`config.mk`:
```
export PLATFORM = ihp-sg13g2
export DESIGN_NAME = led_pwm_fader
export DESIGN_NICKNAME = d
export VERILOG_FILES = /design/src/rtl/led_pwm_fader.sv
export SDC_FILE = /design/constraint.sdc
export NUM_CORES = 1
export LEC_CHECK = 0
export ABC_AREA = 0
export CAP_MARGIN = 5
export CORE_MARGIN = 20
export CORE_UTILIZATION = 40
export DETAILED_ROUTE_END_ITERATION = 6
export DONT_BUFFER_PORTS = 1
export GPL_TIMING_DRIVEN = 0
export PLACE_DENSITY_LB_ADDON = 0.2
export SLEW_MARGIN = 40
export SYNTH_ARGS = -nofsm -noshare
export SYNTH_HDL_FRONTEND = slang
export SYNTH_SLANG_ARGS = --single-unit
```
`constraint.sdc`:
```
create_clock -name clk -period 3.7 [get_ports clk]
set_input_delay 0.74 -clock clk [delete_from_list [all_inputs] [get_ports clk]]
set_output_delay 0.74 -clock clk [all_outputs]
set_load 0.1 [all_outputs]
```
`src/rtl/led_pwm_fader.sv`:
```
// Per-channel PWM dimmer for a rotating LED pattern: lit channels jump to full
// brightness and decay by FADE_STEP every 2^FADE_DIV cycles once released.
module led_pwm_fader #(
  parameter int N_LEDS    = 6,
  parameter int PWM_BITS  = 8,
  parameter int FADE_DIV  = 16,
  parameter int FADE_STEP = 8
) (
  input  logic              clk,
  input  logic              rst,
  input  logic [N_LEDS-1:0] pat_n,
  input  logic              enable,
  output logic [N_LEDS-1:0] led_n,
  output logic              frame
);

  localparam logic [PWM_BITS-1:0] BRIGHT_MAX = {PWM_BITS{1'b1}};
  localparam logic [PWM_BITS-1:0] BRIGHT_ZERO = {PWM_BITS{1'b0}};
  localparam logic [PWM_BITS-1:0] PWM_ONE = {{(PWM_BITS-1){1'b0}}, 1'b1};
  localparam logic [PWM_BITS-1:0] STEP = PWM_BITS'(FADE_STEP);
  localparam logic [FADE_DIV-1:0] PRESC_MAX = {FADE_DIV{1'b1}};
  localparam logic [FADE_DIV-1:0] PRESC_ONE = {{(FADE_DIV-1){1'b0}}, 1'b1};

  logic [N_LEDS-1:0]   pat_q_r;
  logic [PWM_BITS-1:0] pwm_ctr_r;
  logic [FADE_DIV-1:0] presc_r;
  logic [PWM_BITS-1:0] bright_r     [N_LEDS];
  logic [PWM_BITS-1:0] shadow_r     [N_LEDS];
  logic [PWM_BITS-1:0] bright_nxt_s [N_LEDS];
  logic [PWM_BITS-1:0] shadow_nxt_s [N_LEDS];
  logic [N_LEDS-1:0]   led_nxt_s;
  logic                wrap_s;
  logic                tick_s;

  // Saturating fade step: never wraps below zero.
  function automatic logic [PWM_BITS-1:0] fade_dec(input logic [PWM_BITS-1:0] b);
    if (b > STEP) begin
      fade_dec = b - STEP;
    end else begin
      fade_dec = BRIGHT_ZERO;
    end
  endfunction

  assign wrap_s = (pwm_ctr_r == BRIGHT_MAX);
  assign tick_s = (presc_r == PRESC_MAX);

  // Next brightness, period-latched duty and pin level for every channel.
  always_comb begin
    led_nxt_s = {N_LEDS{1'b1}};
    for (int i = 0; i < N_LEDS; i++) begin
      bright_nxt_s[i] = bright_r[i];
      shadow_nxt_s[i] = shadow_r[i];
      if (!enable) begin
        bright_nxt_s[i] = BRIGHT_ZERO;
        shadow_nxt_s[i] = BRIGHT_ZERO;
        led_nxt_s[i]    = 1'b1;
      end else begin
        // A lit pattern bit wins over a coincident fade tick.
        if (!pat_q_r[i]) begin
          bright_nxt_s[i] = BRIGHT_MAX;
        end else if (tick_s) begin
          bright_nxt_s[i] = fade_dec(bright_r[i]);
        end else begin
          bright_nxt_s[i] = bright_r[i];
        end
        if (wrap_s) begin
          shadow_nxt_s[i] = bright_r[i];
        end else begin
          shadow_nxt_s[i] = shadow_r[i];
        end
        led_nxt_s[i] = (pwm_ctr_r < shadow_r[i]) ? 1'b0 : 1'b1;
      end
    end
  end

  // Counters, pattern register, per-channel state and registered outputs.
  always_ff @(posedge clk or negedge rst) begin
    if (!rst) begin
      pwm_ctr_r <= BRIGHT_ZERO;
      presc_r   <= {FADE_DIV{1'b0}};
      pat_q_r   <= {N_LEDS{1'b1}};
      led_n     <= {N_LEDS{1'b1}};
      frame     <= 1'b0;
      for (int i = 0; i < N_LEDS; i++) begin
        bright_r[i] <= BRIGHT_ZERO;
        shadow_r[i] <= BRIGHT_ZERO;
      end
    end else begin
      pwm_ctr_r <= pwm_ctr_r + PWM_ONE;
      presc_r   <= presc_r + PRESC_ONE;
      pat_q_r   <= pat_n;
      led_n     <= led_nxt_s;
      frame     <= wrap_s;
      for (int i = 0; i < N_LEDS; i++) begin
        bright_r[i] <= bright_nxt_s[i];
        shadow_r[i] <= shadow_nxt_s[i];
      end
    end
  end

endmodule

```
==> out/metrics.csv, run 1 <==
stage,metric,value,unit
clock_tree,root buf cell,buf_8,
drt,drt first pass iters,4,
drt,Avg Vias per Cell,6.71,
setup_path,crit-path max FO,8,
setup_path,Worst R2R Start,presc_r[0],
logic_synthesis,synthesized area,0.00959,sq mm
floorplan,overall die area,0.0380,sq mm
setup_path,Crit Path Category,input pin to flip-flop,
setup_path,Crit. End Element,flip-flop,
clock_tree,post-CTS resize count,0,
clock_tree,"CTS clk-pin slew, worst paths",30,ps
clock_tree,worst skew pair latency,300,ps
status,failing checks,max-fanout violations,
logic_synthesis,Yosys warning count,1,
sta,FMAX,0.515,GHz
clock_tree,hold_buf cts,0,
floorplan,TAP cells,0,
setup_path,Worst Setup SP,enable,
clock_tree,CTS tree,built,
logic_synthesis,main flop type after synthesis,dfrbpq_1,
global_routing,vias in the first global route,4302,
drt,vias,4195,
setup_path,R2R depth,9,
floorplan,io pins,16,
drt,DRC,0,
setup_path,worst r2r dst,bright_r[21],
status,status,"finished, violations left",
setup_path,R2R setup slack,1800,ps
drt,DRT antenna net count,0,
setup_path,nature of the critical path startpoint,input pin,
placed_design,DP HPWL,12.4,mm
finish,Register Area,0.00534,sq mm
clock_tree,postcts setup bufs,0,
clock_tree,H-tree levels,4,
floorplan,Site Rows,40,
logic_synthesis,"Seq/Total Area, Yosys",55.7,%
sta,setup TNS,0,ps
drt,Routed WL,17.3,mm
sta,clock skew,4.28,ps
setup_path,Worst EP required,3880,ps
finish,footprint of the multi-input gates,0.00368,sq mm
sta,Slew @ Worst Pin,522,ps
setup_path,CP Capture Point,bright_r[37],
sta,RSZ-0062 raised after global routing,false,
min_path,worst hold path class,flip-flop to flip-flop,
pwr,total power divided by cell area,256,mW/mm^2
pwr,Lkg Pwr,0.853,uW
finish,antenna cell count,0,
sta,final hold violations,0,
sta,pins over their fanout limit,1,
clock_tree,Sink Count,109,
clock_tree,Num CTS Buffers,17,
sta,Slew Limit Fails,0,
global_routing,largest net degree at the start of global routing,110,
floorplan,die height,195,um
sta,minimum clock period,1940,ps
global_routing,GRT overflow,0,
global_routing,global-route wire length before repair,27.9,mm
finish,post-layout util,45.1,%
floorplan,initial core utilization,41.0,%
sta,final setup vio count,0,
global_routing,initial antenna violation count,0,
logic_synthesis,distinct cell type count after synthesis,30,
logic_synthesis,gate count of the mapped netlist,581,
finish,Layout Nets,633,
floorplan,core area,0.0234,sq mm
global_routing,total track usage,6.36,%
sta,final worst-path cycle share,52.5,%
clock_tree,CTS Buffer Depth,2,
pwr,Worst VDD drop,2.98,mV
floorplan,die span in x,195,um
logic_synthesis,average cell area after synthesis,16.5,sq um
drt,WL/cell,27.7,um
logic_synthesis,synthesis-stage register bit count,109,
sta,relative slew slack,79.2,%
finish,final-layout fill cell count,1403,
placed_design,IO buf count,0,
finish,fraction of layout cells with a size suffix above 1,5.92,%
setup_path,CP arrival,2120,ps
drt,Initial DRC Count,208,
job,Max Cap Viol,0,
placed_design,GPL Wtd Cong,0.477,
finish,Area Growth Syn to Fin,9.80,%
logic_synthesis,Synth Net Count,590,
-- critical path, stage by stage --
cell and delay, ps:
buf_2 100, inv_1 160, nor4_2 490, nand3_1 320, nor2_1 140, o21ai_1 100, nand3_1 70
-- area by class of cell --
type,instances,area share (%)
Sequential cell,109,50.7
Multi-Input combinational cell,390,34.9
Clock buffer,17,7.12
Buffer,34,2.91
Inverter,48,2.52
Timing Repair Buffer,24,1.65
Clock inverter,3,0.155
-- per-layer routing --
layer | up-vias | global-route usage [%] | wire (um)
Metal5 | - | 0 | 0
Metal4 | 0 | 0.523 | 696
Metal3 | 97 | 10.2 | 7770
Metal2 | 1951 | 15.4 | 8870
Metal1 | 2147 | - | -
-- stage by stage --
stage	cells	power [uW]	hold slack [ps]	worst slack (ps)	instance area (sq um)
final	625	2690	280	1760	10500
after global routing	625	2770	288	1610	10500
after CTS	625	2710	282	1770	10500
after detailed placement	605	1730	274	1470	9760
after global placement	581	1720	269	1480	9590
after floorplan	581	1700	256	1920	9590
-- registers in the layout (all words and copies together), names as in the netlist --
name and flops:
bright_r 36, shadow_r 36, presc_r 16, pwm_ctr_r 8
led_n 6, pat_q_r 6, frame 1
-- cells in the mapped netlist, types with 2 or more instances --
| cell type | n | area (sq um) |
|---|---|---|
| nand2_1 | 106 | 769 |
| nand3b_1 | 3 | 38.1 |
| buf_1 | 20 | 145 |
| buf_2 | 11 | 99.8 |
| nor3_2 | 2 | 32.7 |
| inv_1 | 46 | 250 |
| a221oi_1 | 12 | 174 |
| and2_1 | 5 | 45.4 |
| or3_1 | 10 | 127 |
| nand4_1 | 12 | 131 |
| dfrbpq_1 | 109 | 5340 |
| xnor2_1 | 16 | 232 |
| nor4_1 | 6 | 65.3 |
| inv_2 | 2 | 14.5 |
| a21oi_1 | 62 | 562 |
| o21ai_1 | 44 | 399 |
| nor2_1 | 15 | 109 |
| xor2_1 | 6 | 87.1 |
| buf_8 | 2 | 47.2 |
| or2_1 | 6 | 54.4 |
| nand2b_1 | 14 | 127 |
| a22oi_1 | 8 | 86.8 |
| nor2b_1 | 11 | 99.8 |
| nand3_1 | 29 | 263 |
| nor3_1 | 8 | 72.6 |
| a21o_1 | 12 | 152 |
-- power by group --
| group | switching (uW) | internal (uW) |
|---|---|---|
| registers | 23.3 | 1620 |
| clock network | 329 | 649 |
| logic | 44.0 | 28.0 |
| total | 396 | 2300 |
-- cell usage in the layout (no fill, tap or decap) --
| cell | n |
|---|---|
| nand3_1 | 29 |
| xor2_1 | 6 |
| dfrbpq_1 | 109 |
| and3_1 | 1 |
| nor3_1 | 8 |
| nand2b_1 | 14 |
| a21oi_2 | 1 |
| or2_1 | 6 |
| nor3_2 | 2 |
| nor4_1 | 6 |
| nor2_1 | 15 |
| inv_1 | 49 |
| buf_8 | 3 |
| buf_4 | 1 |
| a221oi_1 | 12 |
| nor2b_1 | 11 |
| xnor2_1 | 16 |
| a22oi_1 | 8 |
| buf_2 | 11 |
| or3_1 | 10 |
| and2_1 | 5 |
| nor4_2 | 1 |
| nand4_1 | 12 |
| nand2_1 | 106 |
| nand3b_1 | 3 |
| o21ai_1 | 44 |
| a21oi_1 | 62 |
| a21o_1 | 12 |
| inv_2 | 2 |
| buf_1 | 44 |
| buf_16 | 16 |
-- cells by family (layout without fill, tap and decap cells) --
logic type      count (synthesis)  after routing  synth area share [%]
xor+xnor                       22             22                  3.33
flops                         109            109                  55.7
simple gates                  229            229                  20.5
buf+inv                        82            126                  5.96
compound gates                139            139                  14.5
-- worst min path at each step --
stage	start	end	cells after the start	slack, ps
final	presc_r[8]	presc_r[8]	1	280
after global routing	presc_r[8]	presc_r[8]	1	290
after CTS	presc_r[8]	presc_r[8]	1	280
after detailed placement	presc_r[8]	presc_r[8]	1	270
after global placement	pwm_ctr_r[0]	pwm_ctr_r[0]	1	270
after floorplan	presc_r[5]	presc_r[5]	1	260
Power figures use the tool's default switching activity.
==> run 2, diff against run 1 <==
Clock period 3.7 ns to 1.9 ns, I/O delays scaled along.
==> run 2 against run 1 <==
Compared with the run above:
- the flow still finishes with violations (max-fanout violations)
- non-clock buffer count increased by 1
- largest power group unchanged
- via count increased by 0.57%
- combinational power increased by 94%
- register-to-register slack got worse by 1600 ps
- sequential power increased by 95%
- critical endpoint is now shadow_r[23]
- sequential share of layout area decreased by 0.070 points
- critical path type is now flip-flop to flip-flop
==> out/metrics.csv, run 2 (synthesis results as in run 1) <==
stage,metric,value,unit
finish,Area Growth Syn to Fin,9.95,%
min_path,Min-Delay Path Depth,1,
finish,"commonest non-fill, non-tap cell in the layout",dfrbpq_1,
finish,antenna cell count,0,
setup_path,Crit. End Element,flip-flop,
clock_tree,CTS Buffer Depth,2,
pwr,Worst VDD drop,5.80,mV
placed_design,DP HPWL,12.4,mm
floorplan,initial core utilization,41.0,%
min_path,worst hold path class,input pin to flip-flop,
sta,setup TNS,0,ps
setup_path,CP arrival,1900,ps
global_routing,initial antenna violation count,0,
setup_path,Worst R2R Start,pwm_ctr_r[0],
sta,relative slew slack,78.8,%
sta,Slew Limit Fails,0,
drt,drt first pass iters,4,
drt,Initial DRC Count,227,
sta,clock skew,4.12,ps
setup_path,R2R depth,11,
clock_tree,"CTS clk-pin slew, worst paths",30,ps
status,failing checks,max-fanout violations,
setup_path,worst r2r dst,shadow_r[23],
clock_tree,H-tree levels,4,
global_routing,global-route wire length before repair,27.9,mm
global_routing,GRT overflow,0,
finish,largest registers,"bright_r: 36 flops, shadow_r: 36 flops, presc_r: 16 flops",
global_routing,vias in the first global route,4306,
setup_path,cells along the critical path,nand3_1 -> buf_2 -> buf_2 -> nor3_2 -> nand4_1 -> buf_2 -> buf_2 -> buf_2 -> buf_1 -> nand2_1 -> a21oi_1,
setup_path,R2R setup slack,170,ps
clock_tree,worst skew pair latency,300,ps
drt,vias,4219,
clock_tree,Num CTS Buffers,17,
sta,FMAX,0.578,GHz
min_path,WHS Endpoint,pat_q_r[1],
setup_path,Worst path most repeated cell,buf_2,
placed_design,dpl cells,605,
sta,RSZ-0062 raised after global routing,false,
setup_path,Crit Path Category,flip-flop to flip-flop,
floorplan,die height,195,um
finish,final non-filler cell total,626,
floorplan,Site Rows,40,
job,Max Cap Viol,0,
placed_design,GPL Wtd Cong,0.477,
clock_tree,root buf cell,buf_8,
setup_path,Crit path max-delay family,buffers and inverters,
setup_path,slowest stage cell on the critical path,dfrbpq_1,
pwr,Lkg Pwr,0.852,uW
sta,Hold WS,128,ps
setup_path,crit-path max FO,8,
drt,WL/cell,27.7,um
min_path,Worst Hold Launch,pat_n[1],
pwr,total power divided by cell area,498,mW/mm^2
drt,DRT antenna net count,0,
global_routing,total track usage,6.36,%
sta,pins over their fanout limit,1,
floorplan,core area,0.0234,sq mm
setup_path,CP peak stage delay,210,ps
clock_tree,Sink Count,109,
floorplan,overall die area,0.0380,sq mm
finish,Register Area,0.00534,sq mm
floorplan,die span in x,195,um
drt,DRC,0,
placed_design,IO buf count,0,
finish,Layout Nets,634,
setup_path,Bufs and invs on worst path,6,
sta,Slew @ Worst Pin,532,ps
sta,final worst-path cycle share,91.1,%
finish,final-layout fill cell count,1405,
drt,Avg Vias per Cell,6.74,
finish,post-layout util,45.1,%
finish,"commonest non-fill, non-tap cells in the layout","dfrbpq_1 (109), nand2_1 (106), a21oi_1 (62)",
sta,final setup vio count,0,
finish,fraction of layout cells with a size suffix above 1,6.55,%
floorplan,io pins,16,
setup_path,Worst EP required,2070,ps
floorplan,TAP cells,0,
global_routing,largest net degree at the start of global routing,110,
setup_path,nature of the critical path startpoint,flip-flop,
status,status,"finished, violations left",
clock_tree,CTS tree,built,
finish,footprint of the multi-input gates,0.00368,sq mm
drt,Routed WL,17.4,mm
sta,minimum clock period,1730,ps
sta,final hold violations,0,
-- run 2: layout make-up --
cell class / instances / share of cell area [%]
buffer: 34 / 2.91
inverter: 48 / 2.51
multi-input combinational: 390 / 34.9
sequential: 109 / 50.6
clock inverter: 3 / 0.155
clock buffer: 17 / 7.11
timing repair buffer: 25 / 1.79
-- run 2: per-layer routing --
metal | track usage (%) | vias to the layer above | wire [um]
Metal4 | 0.523 | 2 | 712
Metal3 | 10.2 | 122 | 7760
Metal1 | - | 2146 | -
Metal2 | 15.4 | 1949 | 8880
Metal5 | 0 | - | 6
-- run 2: worst max-delay path by stage --
stage | from | end | slack (ps) | cells after the start
2_1_floorplan | enable | bright_r[6] | 480 | 8
6_report | pwm_ctr_r[0] | shadow_r[23] | 170 | 11
3_3_place_gp | enable | bright_r[38] | 40 | 7
3_5_place_dp | presc_r[0] | bright_r[29] | -10 | 9
5_1_grt | pwm_ctr_r[0] | shadow_r[11] | 3 | 11
4_1_cts | pwm_ctr_r[0] | shadow_r[11] | 40 | 11
-- run 2: power breakdown --
group	total (uW)	switching, uW	internal [uW]
Sequential	3200	45.6	3150
Combinational	140	85.6	54.5
Clock	1910	644	1270
Total	5250	776	4470
-- run 2: timing repair --
item                       4_1_cts  5_1_grt
hold buffers                     0        0
setup endpoints to repair        2       24
pin swaps                        1        2
gates resized for setup          0        4
setup buffers                    1        0
-- run 2: stage by stage --
step           area (sq um)  power, uW  setup slack, ps
2_1_floorplan          9590       3310              482
3_5_place_dp           9760       3360            -13.5
3_3_place_gp           9590       3350             43.4
5_1_grt               10500       5390             2.94
6_report              10500       5250              170
4_1_cts               10500       5280             36.1
==> run 3, diff against run 2 <==
Settings changed: CORE_UTILIZATION 40 to 30.
Clock period 1.9 ns to 1.75 ns, I/O delays scaled along.
==> run 3 against run 2 <==
Compared with the run above:
- die area rose by 26%
- total power is 8.7% higher
- clock power up 9%
- non-clock buffer count is 8 higher
- global-route usage shrank 0.97 points
- final cell count grew 1.3%
- the flow still finishes with violations (max-fanout violations)
- fmax increased by 6.5%
- sequential share of layout area fell by 0.49 points
- worst hold slack worse by 29 ps
==> out/metrics.csv, run 3 (synthesis results as in run 1) <==
stage,metric,value,unit
sta,final worst-path cycle share,92.8,%
sta,Final WS setup,126,ps
sta,setup TNS,0,ps
global_routing,initial antenna violation count,0,
sta,Slew Limit Fails,0,
clock_tree,Sink Count,109,
setup_path,Crit. End Element,flip-flop,
sta,final hold violations,0,
setup_path,R2R setup slack,130,ps
sta,pins over their fanout limit,1,
clock_tree,Num CTS Buffers,17,
floorplan,overall die area,0.0479,sq mm
global_routing,largest net degree at the start of global routing,110,
pwr,Seq pwr share,60.8,%
pwr,Worst VDD drop,15.3,mV
sta,relative slew slack,82.8,%
finish,largest registers,"bright_r: 36 flops, shadow_r: 36 flops, presc_r: 16 flops",
min_path,worst hold path class,input pin to flip-flop,
setup_path,R2R depth,12,
setup_path,CP arrival,1790,ps
finish,"commonest non-fill, non-tap cell in the layout",dfrbpq_1,
sta,clock skew,4.36,ps
sta,FMAX,0.616,GHz
floorplan,TAP cells,0,
pwr,total power divided by cell area,536,mW/mm^2
finish,design area,0.0106,sq mm
pwr,total power,5710,uW
floorplan,Site Rows,46,
status,status,"finished, violations left",
drt,DRT antenna net count,0,
sta,Slew @ Worst Pin,431,ps
pwr,Comb pwr share,2.7,%
finish,fraction of layout cells with a size suffix above 1,7.73,%
job,Max Cap Viol,0,
floorplan,core area,0.0310,sq mm
pwr,Lkg Pwr,1.32,uW
placed_design,DP Worst Slack,-211,ps
placed_design,DP HPWL,13.3,mm
clock_tree,CTS tree,built,
pwr,Clock power frac,36.4,%
global_routing,vias in the first global route,4249,
pwr,Net Sw Frac,14.9,%
floorplan,io pins,16,
min_path,Min-Delay Path Depth,1,
global_routing,GRT overflow,0,
drt,vias,4241,
clock_tree,root buf cell,buf_8,
drt,DRC,0,
pwr,switching pwr,850,uW
clock_tree,H-tree levels,4,
finish,Layout Nets,642,
finish,"commonest non-fill, non-tap cells in the layout","dfrbpq_1 (109), nand2_1 (106), a21oi_1 (62)",
finish,Area Growth Syn to Fin,11.0,%
global_routing,global-route wire length before repair,29.2,mm
floorplan,die span in x,219,um
placed_design,Placed Area,0.00976,sq mm
floorplan,initial core utilization,30.9,%
drt,Initial DRC Count,228,
drt,drt first pass iters,5,
setup_path,nature of the critical path startpoint,flip-flop,
drt,WL/cell,29.5,um
clock_tree,worst skew pair latency,300,ps
drt,Routed WL,18.7,mm
sta,minimum clock period,1620,ps
setup_path,Crit Path Category,flip-flop to flip-flop,
placed_design,IO buf count,0,
finish,antenna cell count,0,
sta,final setup vio count,0,
drt,Avg Vias per Cell,6.69,
pwr,Cell Int Power,4850,uW
finish,final-layout fill cell count,2025,
global_routing,total track usage,5.39,%
setup_path,Worst EP required,1920,ps
setup_path,crit-path max FO,8,
status,failing checks,max-fanout violations,
clock_tree,"CTS clk-pin slew, worst paths",30,ps
clock_tree,hold_buf cts,0,
placed_design,GPL Wtd Cong,0.467,
floorplan,die height,219,um
clock_tree,CTS Buffer Depth,2,
==> run 3: cell types whose count changed in the layout (fill, tap and decap cells not counted) <==
cell   previous run  this run
buf_8             3         4
buf_4             1         4
buf_2            15        19
==> run 3: worst paths after layout <==
check                              from     endpoint
min                            pat_n[3]   pat_q_r[3]
max                        pwm_ctr_r[0]  shadow_r[5]
max in group asynchronous           rst   pat_q_r[3]
min reg2reg                  presc_r[5]   presc_r[5]
max reg2reg                pwm_ctr_r[0]  shadow_r[5]
min in group asynchronous           rst   pat_q_r[0]
==> run 3: per-layer routing <==
layer / track usage (%) / routed length (um) / part of all wire (%) / up-vias
Metal1: - / - / - / 2162
Metal4: 0 / 455 / 2.4 / 2
Metal2: 12.9 / 9450 / 51 / 1985
Metal3: 9.09 / 8740 / 47 / 92
Metal5: 0 / 24 / 0.13 / -
==> run 3: per-stage QoR <==
step | cells | utilization (%) | hold slack (ps)
after global routing | 634 | 34.3 | 70.1
after floorplan | 581 | - | 256
after detailed placement | 605 | 31.4 | 268
after CTS | 629 | 34.1 | 77.7
after global placement | 581 | 30.9 | 269
final | 634 | 34.3 | 98.6
==> run 3: what timing repair did <==
| action | 4_1_cts | 5_1_grt |
|---|---|---|
| hold endpoints to repair | 0 | 0 |
| pin swaps | 2 | 4 |
| setup buffers | 4 | 5 |
| resized for setup | 7 | 5 |
| setup endpoints to repair | 32 | 47 |
==> run 3: power groups by stage <==
stage                     combinational, uW  sequential (uW)  clock (uW)
final                                   155             3470        2080
after global routing                    177             3480        2220
after CTS                               156             3470        2130
after detailed placement                155             3500           0
after global placement                  146             3500           0
after floorplan                         112             3480           0
==> run 3: area by class of cell <==
type,count,area (sq um),area share [%]
inverters,48,265,2.49
clock inverters,3,16.3,0.153
clock buffers,17,749,7.04
multi-input cells,390,3680,34.5
repair buffers,33,287,2.69
flip-flops and latches,109,5340,50.2
plain buffers,34,312,2.93
==> run 3: critical path, cell delays in order (launching register included) <==
cell	delay [ps]
dfrbpq_1	210
nand3_1	100
buf_2	90
buf_4	100
nor3_2	160
nand4_1	170
buf_1	110
inv_2	50
buf_4	120
buf_2	100
buf_2	130
nand2_1	90
a21oi_1	70
